[config.mk]
export PLATFORM = asap7
export DESIGN_NAME = fifo_sync_param
export DESIGN_NICKNAME = d
export VERILOG_FILES = /design/src/rtl/fifo_sync_param.sv
export SDC_FILE = /design/constraint.sdc
export NUM_CORES = 1
export LEC_CHECK = 0
export BUFFER_PORTS_ARGS = -buffer_cell BUFx2_ASAP7_75t_R
export CAP_MARGIN = 20
export CORE_ASPECT_RATIO = 1.25
export CORE_MARGIN = 1
export CORE_UTILIZATION = 40
export CORNER = BC
export DETAILED_ROUTE_END_ITERATION = 16
export SLEW_MARGIN = 15
export SYNTH_ARGS = -nofsm -noshare
export SYNTH_HDL_FRONTEND = slang
export SYNTH_SLANG_ARGS = --single-unit
[constraint.sdc]
# times in ps, capacitances in fF
create_clock -name clk -period 250 [get_ports clk]
set_input_delay 37.5 -clock clk [delete_from_list [all_inputs] [get_ports clk]]
set_output_delay 37.5 -clock clk [all_outputs]
set_load 0.5 [all_outputs]
[src/rtl/fifo_sync_param.sv]
// Parametrised single-clock FIFO with programmable almost-full/almost-empty levels.
// Define FIFO_FWFT_EN for first-word-fall-through reads; otherwise data_out is registered.
module fifo_sync_param #(
  parameter int unsigned DATA_WIDTH = 16,
  parameter int unsigned DEPTH      = 8,
  parameter int unsigned AF_LEVEL   = DEPTH - 1,
  parameter int unsigned AE_LEVEL   = 1
) (
  input  logic                         clk,
  input  logic                         rst_n,
  input  logic [DATA_WIDTH-1:0]        data_in,
  input  logic                         wr_en,
  input  logic                         rd_en,
  output logic [DATA_WIDTH-1:0]        data_out,
  output logic                         wr_ack,
  output logic                         overflow,
  output logic                         underflow,
  output logic                         full,
  output logic                         empty,
  output logic                         almostfull,
  output logic                         almostempty,
  output logic [$clog2(DEPTH+1)-1:0]   count
);

  localparam int unsigned CNT_W = $clog2(DEPTH + 1);
  localparam int unsigned PTR_W = $clog2(DEPTH);

  logic [DATA_WIDTH-1:0] mem_q [DEPTH];
  logic [PTR_W-1:0]      wr_ptr_q, wr_ptr_d;
  logic [PTR_W-1:0]      rd_ptr_q, rd_ptr_d;
  logic [CNT_W-1:0]      count_q, count_d;
  logic                  wr_ack_q, wr_ack_d;
  logic                  overflow_q, overflow_d;
  logic                  underflow_q, underflow_d;
  logic                  full_w, empty_w;
  logic                  wr_accept, rd_accept;

  // Flags come from the registered count only, never from this cycle's requests.
  assign full_w    = (count_q == CNT_W'(DEPTH));
  assign empty_w   = (count_q == '0);
  assign wr_accept = wr_en && !full_w;
  assign rd_accept = rd_en && !empty_w;

  always_comb begin
    wr_ptr_d    = wr_ptr_q;
    rd_ptr_d    = rd_ptr_q;
    count_d     = count_q;
    wr_ack_d    = wr_accept;
    overflow_d  = wr_en && full_w;
    underflow_d = rd_en && empty_w;
    if (wr_accept) begin
      wr_ptr_d = (wr_ptr_q == PTR_W'(DEPTH - 1)) ? '0 : wr_ptr_q + PTR_W'(1);
    end
    if (rd_accept) begin
      rd_ptr_d = (rd_ptr_q == PTR_W'(DEPTH - 1)) ? '0 : rd_ptr_q + PTR_W'(1);
    end
    unique case ({wr_accept, rd_accept})
      2'b10:   count_d = count_q + CNT_W'(1);
      2'b01:   count_d = count_q - CNT_W'(1);
      default: count_d = count_q;
    endcase
  end

  always_ff @(posedge clk or negedge rst_n) begin
    if (!rst_n) begin
      wr_ptr_q    <= '0;
      rd_ptr_q    <= '0;
      count_q     <= '0;
      wr_ack_q    <= 1'b0;
      overflow_q  <= 1'b0;
      underflow_q <= 1'b0;
    end else begin
      wr_ptr_q    <= wr_ptr_d;
      rd_ptr_q    <= rd_ptr_d;
      count_q     <= count_d;
      wr_ack_q    <= wr_ack_d;
      overflow_q  <= overflow_d;
      underflow_q <= underflow_d;
    end
  end

  // Storage is deliberately left out of reset.
  always_ff @(posedge clk) begin
    if (wr_accept) begin
      mem_q[wr_ptr_q] <= data_in;
    end
  end

`ifdef FIFO_FWFT_EN
  assign data_out = empty_w ? '0 : mem_q[rd_ptr_q];
`else
  logic [DATA_WIDTH-1:0] data_out_q, data_out_d;

  always_comb begin
    data_out_d = data_out_q;
    if (rd_accept) begin
      data_out_d = mem_q[rd_ptr_q];
    end
  end

  always_ff @(posedge clk or negedge rst_n) begin
    if (!rst_n) begin
      data_out_q <= '0;
    end else begin
      data_out_q <= data_out_d;
    end
  end

  assign data_out = data_out_q;
`endif

  assign wr_ack      = wr_ack_q;
  assign overflow    = overflow_q;
  assign underflow   = underflow_q;
  assign full        = full_w;
  assign empty       = empty_w;
  assign almostfull  = (count_q >= CNT_W'(AF_LEVEL)) && !full_w;
  assign almostempty = !empty_w && (count_q <= CNT_W'(AE_LEVEL));
  assign count       = count_q;

endmodule

## After elaboration in Yosys (flattened, before gate mapping)

Memories as Yosys holds them, arrays and structs flattened. A register that Yosys moved wholly into a read port is not among the register bits.
Index checks and enable logic that the tools add are counted.

- Output and inout bits: 27
- Input bits: 20
- Bits in writable memories: 128
- Memories: 1
- Logic and storage cells: 34
- Register bits: 13

Memory list:

| name | depth | bits a word | read ports | clocked after Yosys merged registers in | write ports | line | source |
|---|---|---|---|---|---|---|---|
| mem_q | 8 | 16 | 1 | 1 | 1 | 28 | `logic [DATA_WIDTH-1:0] mem_q [DEPTH];` |

- Add/subtract/negate cells: 4
- Reduce and logical (&&, ||, !) cells: 11
- Order comparisons: 2
- Muxes and demuxes: 5
- Eq/ne operators: 5

Operator list:

| cell | number |
|---|---|
| 4-bit case mux with 2 select lines | 1 |
| 3-bit by 1-bit adder with 3-bit output, second input constant | 2 |
| 3-bit == test, second input constant | 2 |
| 1-bit logical AND | 6 |
| 3-bit two-way mux | 2 |
| 4-bit by 1-bit adder with 4-bit output, second input constant | 1 |
| 4-bit == test, second input constant | 1 |
| 4-bit by 3-bit greater-or-equal comparator with 1-bit output, second input constant | 1 |
| 4-bit by 1-bit less-or-equal comparator with 1-bit output, second input constant | 1 |
| 4-bit logical NOT | 1 |
| 4-bit by 1-bit subtractor with 4-bit output, second input constant | 1 |
| 1-bit logical NOT | 3 |
| 2-bit by 1-bit == test with 1-bit output, second input constant | 1 |
| 2-bit == test, second input constant | 1 |
| 1-bit two-way mux | 2 |
| 2-bit nonzero test | 1 |

## Depth between registers and ports, before layout

Gate-level depths: netlist of run 1.

- Depth after elaboration: 5
- Gate-level depth with buffers: 8
- Depth with buffers taken out: 5

## Least setup slack after synthesis of run 1

No wires, ideal clock.

- Path kind: register to register
- From: register count_q[1], in the netlist count[1]
- To: memory mem_q[7][10]
- Stages on the path, launching flop included: 9
- Clock period less this slack: 189.5 ps
- Setup time: 15.0 ps
- Path slack: 60.5 ps
- Arrival: 174.5 ps
- Required time: 235.0 ps
- Path buffers: 3
- Path through: DFFASRHQNx1 > BUFx6f > AND2x4 > AO31x2 > INVx2 > BUFx6f > AND3x4 > BUFx6f > OA21x2

- Cells in the longest elaborated chain, start to end: 5

Ends and longest elaborated chain:

| what | line | source |
|---|---|---|
| from (decl) | 31 | `logic [CNT_W-1:0] count_q, count_d;` |
| from (signal assigned) | 75 | `count_q <= count_d;` |
| 4-bit == test | 39 | `assign full_w = (count_q == CNT_W'(DEPTH));` |
| 1-bit logical NOT | 41 | `assign wr_accept = wr_en && !full_w;` |
| 1-bit logical AND | 41 |  |
| 1-bit two-way mux | 84 | `if (wr_accept) begin` |
| 1-bit two-way mux (not written as such) | 85 | `mem_q[wr_ptr_q] <= data_in;` |
| to (decl) | 28 |  |

No other way between the ends.

## Final worst setup path of run 1

- From: register count_q[1], in the netlist count[1]
- To: memory mem_q[2][0]

Same word-level chain as after synthesis.

==> results.yml, run 1 <==
outcome:
  status: "completed"
cts:
  clock-sinks: 157
  cts_tree: "done"
  cts_root_buf: "BUFx4"
  cts_buffers: 17
  path_clk_slew_ps: 12
  postCtsSetupBuffers: 0
  htree_levels: 4
  cts_max_path_buffers: 2
  clk_latency_ps: 64
  cts_resized: 0
floorplan:
  fp.dieArea_sq_um: 356
  die_w_um: 17.1
  core-area_sq_um: 280
  ioPinCount: 47
  row_count: 69
  initial_utilization_pct: 40.6
  die_y_um: 20.8
critical_path:
  r2r-end: "mem_q[2][0]"
  ff2ff_path_depth: 6
  path_class: "reg -> reg"
  r2r_slack_ps: 23
  start_kind: "flip-flop"
  endpoint_kind: "flip-flop"
  reg2reg_from: "count[1]"
  arrival_ps: 285
  critPathRequiredTime_ps: 308
  path_max_fanout: 70
sta:
  period_needed_ps: 227
  tns_ps: 0
  fmax_mhz: 4400
  skew_ps: 4.52
  slew_headroom_pct: 57.9
  final_hold_viol_count: 0
  worst_slew_pin_slew_ps: 135
  drv_slew: 0
  layout_worst_path_cycle_share_pct: 90.9
  setup_ws_ps: 22.7
  rsz0062_at_grt: "no"
  hold_slack_ps: 2.55
  setup_viol_count_final: 0
cells_and_area:
  seq_area_sq_um: 48.3
  fin_util_pct: 44.3
  final_layout_size_suffix_gt1_share_pct: 27.3
  syn_to_final_growth_pct: 8.98
  fill_cells: 1432
  multi_input_area_sq_um: 51.8
  diodes: 0
  final_nets: 964
drt:
  num_vias: 7765
  drtIter0Drc: 183
  dr.pass1.iters: 4
  drt-total-wl_um: 2420
  viasPerCell: 7.09
  routedWlPerCell_um: 2.21
  drcViolationCount: 0
  drtAntennaViolNets: 0
grt:
  grt_overflow: 0
  first_global_vias: 7108
  grt_pass1_wl_um: 3710
  grt_util_all_layers_pct: 8.33
  grt_max_degree: 76
yosys:
  synth_cell_types: 30
  synth_area_sq_um: 114
  synthTopCellsByCount: "INVx1, DFFHQNx1, AO21x1"
  synth-async-reset-ratio_pct: 18.5
  syn_inst: 893
  syn_avg_cell_area_sq_um: 0.127
  synth.top_cell.area_share_pct: 32.8
  yosysWarnings: 1
  ys_ff_latch: 157
  yosysTopAreaCell: "DFFHQNx1"
  ys_seq_area_share_pct: 42.5
  ys.flop_type: "DFFHQNx1"
  synth_area_leaders: "DFFHQNx1, DFFASRHQNx1, AO21x1"
  synthMostInstantiatedCell: "INVx1"
place:
  dp_hpwl_um: 1570
  portBuffers: 46
  pre_cts_ws_ps: 40.6
  place.gp.congestion: 0.542
pwr:
  report.power.total_mw: 5.47
  p_leak_nw: 68.9
  p_per_area_mw_per_mm2: 44200
  peakVddDrop_mv: 10.5
hold_path:
  hold_class: "in -> async"
job:
  cap_violations: 0
## through the flow
stage	cell area, sq um	cells
detailed placement	119	1058
finish	124	1095
floorplan	115	921
global route	124	1095
global placement	119	1058
CTS	124	1095
## metal layers
layer	wire length, um	part of all wire (%)	vias up	track usage (%)
M7	0	0	-	0
M3	1190	49	313	16.6
M5	49	2.0	0	2.09
M4	161	6.7	49	1.96
M6	0	0	0	0
M2	1020	42	4290	19.9
M1	-	-	3113	-
## worst max-delay path: stages, from the launching register on
cell and delay (ps):
DFFASRHQNx1 44, AND2x4 20, AO31x2 19, BUFx6f 20
OR3x1 36, BUFx3 25, AO21x1 20
## sequential cells by signal, summed over array words and instances, names as in the netlist
register   count
overflow       1
wr_ack         1
count          4
wr_ptr_q       3
rd_ptr_q       3
data_out      16
mem_q        128
underflow      1
## final cells by class
type / count / share of cell area [%]
multi-input cells: 506 / 41.8
flip-flops and latches: 157 / 39.0
repair buffers: 81 / 5.64
inverters: 152 / 5.40
well taps: 138 / 3.25
clock buffers: 23 / 3.24
tie cells: 29 / 1.02
clock inverters: 9 / 0.600
## how the worst max path moves through the flow
stage                     cells past startpoint  slack, ps           end      from
after floorplan                               8         60  mem_q[7][10]  count[1]
after global placement                        7         41   mem_q[0][1]     wr_en
after detailed placement                      7         41   mem_q[1][1]     wr_en
after CTS                                     4         23   almostempty  count[0]
after global routing                          4         17   almostempty  count[0]
final                                         6         23   mem_q[2][0]  count[1]
## cells in the final DEF, fill, tap and decap left out, types with 8 or more instances in the layout
master / count
OA211x2: 33
BUFx6f: 11
BUFx10: 16
NOR2x1: 35
OA31x2: 16
DFFHQNx1: 128
BUFx3: 19
OR3x1: 8
DFFASRHQNx1: 29
OR4x1: 67
OA21x2: 67
NAND2x1: 55
INVx1: 150
AND4x1: 65
TIEHIx1: 29
AO21x1: 117
AND2x2: 8
BUFx2: 55
## logic make-up (layout without fill, tap and decap cells)
logic type | after synthesis | after routing | share of synthesized area [%]
buffers and inverters | 229 | 265 | 11.9
AO/OA/AOI/OAI | 251 | 251 | 23.4
other | 1 | 29 | 0.0385
XOR/XNOR | 7 | 7 | 0.988
AND/OR/NAND/NOR | 248 | 248 | 21.2
flip-flops | 157 | 157 | 42.5
## power breakdown
group	switching, mW	internal, mW
clock network	0.380	0.454
logic	1.27	1.25
registers	0.301	1.82
total	1.95	3.52
## what timing repair did
item                       4_1_cts  5_1_grt
setup endpoints to repair        0        0
hold endpoints to repair        31        0
hold buffers                     5        0
Power figures use the tool's default switching activity.
==> run 2: changes to the inputs <==
--- a/config.mk
+++ b/config.mk
@@ -8,7 +8,7 @@
 export BUFFER_PORTS_ARGS = -buffer_cell BUFx2_ASAP7_75t_R
 export CAP_MARGIN = 20
 export CORE_ASPECT_RATIO = 1.25
-export CORE_MARGIN = 1
+export CORE_MARGIN = 1.2
 export CORE_UTILIZATION = 40
 export CORNER = BC
 export DETAILED_ROUTE_END_ITERATION = 16
==> results.yml, run 2 (synthesis gave the netlist of run 1 again) <==
critical_path:
  cp_slowest_stage_delay_ps: 53
  crit_chain: "BUFx24 -> NAND2x1 -> OA211x2 -> AO21x1 -> OA31x2"
  cp_num_buf_inv: 1
  cp.depth: 5
  path_class: "reg -> reg"
  path_max_fanout: 88
  endpoint_kind: "flip-flop"
  r2r-end: "data_out[2]"
  critPathRequiredTime_ps: 297
  ff2ff_path_depth: 5
  start_kind: "flip-flop"
  crit_end: "data_out[2]"
  critPathTopFamily: "compound AO/OA/AOI/OAI gates"
  cp_slowest_cell: "DFFASRHQNx1"
  reg2reg_from: "rd_ptr_q[0]"
  arrival_ps: 289
  crit_path_start: "rd_ptr_q[0]"
  r2r_slack_ps: 8
cells_and_area:
  postLayoutCellArea_sq_um: 124
  fill_cells: 1498
  layout_commonest_cell: "INVx1"
  layout.cells.non_filler: 1087
  syn_to_final_growth_pct: 9.16
  layout_common_cells: "INVx1, DFFHQNx1, AO21x1"
  final_layout_size_suffix_gt1_share_pct: 26.7
  final_nets: 956
  largest_reg_flops: 128
  top_register: "mem_q"
  diodes: 0
floorplan:
  fp.dieArea_sq_um: 371
  core-area_sq_um: 280
  die_w_um: 17.5
  ioPinCount: 47
  row_count: 69
  die_y_um: 21.2
  initial_utilization_pct: 40.6
drt:
  viasPerCell: 7.18
  drcViolationCount: 0
  routedWlPerCell_um: 2.23
  drtAntennaViolNets: 0
  wl_m3_um: 1170
  drt-total-wl_um: 2420
  num_vias: 7809
  dr.pass1.iters: 3
  drt-m2-wl_um: 1050
  drtIter0Drc: 158
  wl_m4_um: 156
cts:
  clk_latency_ps: 64
  cts_root_buf: "BUFx4"
  cts_resized: 0
  clock-sinks: 157
  cts_max_path_buffers: 2
  cts_buffers: 17
  cts_tree: "done"
  path_clk_slew_ps: 12
  htree_levels: 4
place:
  place.gp.congestion: 0.548
  placed_area_sq_um: 118
  dp.cells: 1051
  portBuffers: 46
  dp_hpwl_um: 1530
sta:
  drv_slew: 0
  slew_headroom_pct: 45.8
  period_needed_ps: 242
  skew_ps: 4.77
  setup_viol_count_final: 0
  final_hold_viol_count: 1
  fmax_mhz: 4130
  layout_worst_path_cycle_share_pct: 96.9
  worst_slew_pin_slew_ps: 174
  rsz0062_at_grt: "no"
  tns_ps: 0
  hold_slack_ps: -1.53
job:
  cap_violations: 0
grt:
  grt_util_all_layers_pct: 7.90
  first_global_vias: 6972
  grt_max_degree: 89
  grt_pass1_wl_um: 3730
  grt_overflow: 0
pwr:
  peakVddDrop_mv: 11.9
  p_leak_nw: 69.3
  p_per_area_mw_per_mm2: 45100
hold_path:
  hold_class: "in -> async"
outcome:
  violations: "negative hold slack"
  status: "finished with violations"
-- run 2: changes by cell type in the layout (fill, tap and decap cells not counted) --
cell / before / now
INVx4: 4 / 0
BUFx12: 1 / 5
INVx3: 5 / 2
BUFx2: 55 / 56
BUFx6f: 11 / 4
BUFx3: 19 / 18
BUFx24: 0 / 2
-- run 2: worst min-delay path by stage --
stage	start	to	slack, ps	cells past startpoint
6_report	rst_n	wr_ack	-2	2
2_1_floorplan	rst_n	count[0]	21	0
3_5_place_dp	mem_q[5][11]	mem_q[5][11]	35	1
3_3_place_gp	mem_q[5][11]	mem_q[5][11]	35	1
5_1_grt	rst_n	wr_ack	1	2
4_1_cts	data_in[5]	mem_q[3][5]	3	3
-- run 2: power breakdown --
part / total, mW / internal [mW] / switching, mW
registers: 2.10 / 1.82 / 0.285
clock network: 0.969 / 0.609 / 0.360
logic: 2.52 / 1.23 / 1.28
-- run 2: what timing repair did --
item / CTS / global route
hold buffers: 4 / 0
endpoints found under the hold margin: 31 / 0
setup buffers: 0 / 0
-- run 2: layout make-up --
cell class                 count  area, sq um  area share, %
tap                          138         4.02           3.24
timing repair buffer          73         6.24           5.03
clock buffer                  30         5.53           4.45
inverter                     152         6.69           5.39
sequential                   157         48.3           39.0
multi-input combinational    506         51.8           41.8
clock inverter                 2        0.175          0.141
tie                           29         1.27           1.02
-- run 2: worst register-to-register path: cells and delay by family, from the launching register on --
kind / cells / stage delay, ps
AND/OR/NAND/NOR: 1 / 83
AO/OA/AOI/OAI: 3 / 60
flip-flops: 1 / 53
buffers and inverters: 1 / 31
-- run 2: per-layer routing --
layer / GRT usage, % / up-vias / part of all wire [%]
M7: 0 / - / 0
M6: 0 / 0 / 0
M5: 1.68 / 0 / 1.8
M4: 1.87 / 31 / 6.4
M3: 15.7 / 312 / 48
M2: 19.3 / 4369 / 43
M1: - / 3097 / -
-- run 2: per-stage QoR --
stage | total power, mW | setup slack, ps | hold WS [ps] | util, %
finish | 5.59 | 7.73 | -1.53 | 44.4
global placement | 4.63 | 39.4 | 35.1 | 42.2
global route | 5.77 | 19.9 | 0.998 | 44.4
floorplan | 4.35 | 60.5 | 20.6 | -
detailed placement | 4.64 | 37.3 | 35.5 | 42.2
CTS | 5.60 | 25.5 | 3.20 | 44.4
==> run 3: changes to the inputs <==
--- a/config.mk
+++ b/config.mk
@@ -5,12 +5,13 @@
 export SDC_FILE = /design/constraint.sdc
 export NUM_CORES = 1
 export LEC_CHECK = 0
-export BUFFER_PORTS_ARGS = -buffer_cell BUFx2_ASAP7_75t_R
+export BUFFER_PORTS_ARGS = -buffer_cell BUFx4_ASAP7_75t_R
 export CAP_MARGIN = 20
 export CORE_ASPECT_RATIO = 1.25
-export CORE_MARGIN = 1.2
+export CORE_MARGIN = 1
 export CORE_UTILIZATION = 40
 export CORNER = BC
+export CTS_CLUSTER_DIAMETER = 8
 export DETAILED_ROUTE_END_ITERATION = 16
 export SLEW_MARGIN = 15
 export SYNTH_ARGS = -nofsm -noshare
==> results.yml, run 3 (synthesis gave the netlist of run 1 again) <==
cells_and_area:
  largest_reg_flops: 128
  layout_common_cells: "INVx1, DFFHQNx1, AO21x1"
  fill_cells: 1480
  syn_to_final_growth_pct: 10.1
  layout_commonest_cell: "INVx1"
  final_layout_size_suffix_gt1_share_pct: 27.1
  top_register: "mem_q"
  final_nets: 961
  fin_util_pct: 44.7
  postLayoutCellArea_sq_um: 125
  layout.cells.non_filler: 1092
  diodes: 0
hold_path:
  hold_class: "in -> reg"
  worstHoldStart: "data_in[2]"
  min_to: "mem_q[2][2]"
  hold_depth: 3
grt:
  grt_util_all_layers_pct: 8.36
  grt_pass1_wl_um: 3750
  grt_max_degree: 103
  first_global_vias: 7045
  grt_overflow: 0
pwr:
  sequentialPowerShare_pct: 37.9
  clkPwrFrac_pct: 15.6
  power.internal_mw: 3.58
  power_frac_comb_pct: 46.4
  p_per_area_mw_per_mm2: 44300
  power_switching_mw: 1.96
  netSwitchingFraction_pct: 35.4
  report.power.total_mw: 5.54
  p_leak_nw: 70.5
  peakVddDrop_mv: 9.28
place:
  portBuffers: 46
  placed_area_sq_um: 120
  dp_hpwl_um: 1490
  dp.cells: 1053
  place.gp.congestion: 0.534
  pre_cts_ws_ps: 38.2
cts:
  htree_levels: 4
  cts_max_path_buffers: 2
  cts_root_buf: "BUFx4"
  cts_buffers: 17
  clk_latency_ps: 66
  path_clk_slew_ps: 12
  clock-sinks: 157
  cts_tree: "done"
critical_path:
  reg2reg_from: "rd_ptr_q[0]"
  ff2ff_path_depth: 5
  path_class: "reg -> reg"
  r2r_slack_ps: -3
  start_kind: "flip-flop"
  crit_path_start: "rd_ptr_q[0]"
  critPathRequiredTime_ps: 297
  path_max_fanout: 87
  r2r-end: "data_out[8]"
  arrival_ps: 300
  endpoint_kind: "flip-flop"
sta:
  drv_slew: 0
  slew_headroom_pct: 42.2
  worst_slew_pin_slew_ps: 185
  period_needed_ps: 253
  final_hold_viol_count: 0
  skew_ps: 6.26
  setup_viol_count_final: 2
  layout_worst_path_cycle_share_pct: 101
  setup_ws_ps: -3.12
  rsz0062_at_grt: "no"
  fmax_mhz: 3950
drt:
  dr.pass1.iters: 4
  drtAntennaViolNets: 0
  num_vias: 7802
  viasPerCell: 7.14
  drcViolationCount: 0
  drtIter0Drc: 227
  drt-total-wl_um: 2380
  routedWlPerCell_um: 2.18
outcome:
  violations: "negative setup slack"
  status: "finished with violations"
floorplan:
  die_w_um: 17.1
  ioPinCount: 47
  core-area_sq_um: 280
  row_count: 69
  fp.dieArea_sq_um: 356
  die_y_um: 20.8
  initial_utilization_pct: 40.6
job:
  cap_violations: 0
[run 3: final cells by class]
class	instances	area (sq um)	area share [%]
clock inverter	12	1.05	0.839
tap	138	4.02	3.22
tie	29	1.27	1.01
multi-input combinational	506	51.9	41.5
sequential	157	48.3	38.6
timing repair buffer	78	7.98	6.38
inverter	152	6.69	5.35
clock buffer	20	3.91	3.12
[run 3: worst max-delay path, stage by stage, from the launching register on]
cell	delay, ps
DFFASRHQNx1	53
BUFx24	30
NAND2x1	33
OA211x2	22
AO21x1	18
OA31x2	23
[run 3: worst max path at each step]
stage                   endpoint  slack (ps)  cells after the start
global placement     mem_q[5][4]          38                      7
global route         almostempty          12                      4
detailed placement  mem_q[4][15]          38                      7
CTS                  almostempty          19                      4
finish               data_out[8]          -3                      5
floorplan           mem_q[7][10]          60                      8
[run 3: power by group through the flow]
stage | clock network [mW] | logic (mW) | registers, mW
3_5_place_dp | 0 | 2.55 | 2.13
3_3_place_gp | 0 | 2.54 | 2.13
5_1_grt | 0.903 | 2.69 | 2.13
6_report | 0.866 | 2.57 | 2.10
4_1_cts | 0.875 | 2.56 | 2.10
2_1_floorplan | 0 | 2.27 | 2.08
[run 3: what timing repair did]
action / 4_1_cts / 5_1_grt
gates resized for setup: 0 / 1
hold endpoints to repair: 31 / 1
setup buffers: 0 / 0
hold buffers: 6 / 1
setup endpoints to repair: 0 / 5
[run 3: per-layer routing]
| metal | track usage (%) | vias to the layer above | wire [um] |
|---|---|---|---|
| M4 | 1.98 | 39 | 184 |
| M7 | 0 | - | 0 |
| M6 | 0 | 0 | 0 |
| M2 | 20.7 | 4295 | 996 |
| M5 | 2.08 | 0 | 47 |
| M3 | 16.1 | 361 | 1150 |
| M1 | - | 3107 | - |
[run 3: through the flow]
step	TNS, ps	hold WS [ps]
detailed placement	0	35.3
finish	-3.87	6.57
CTS	0	2.37
global route	0	2.29
floorplan	0	20.6
global placement	0	35.0
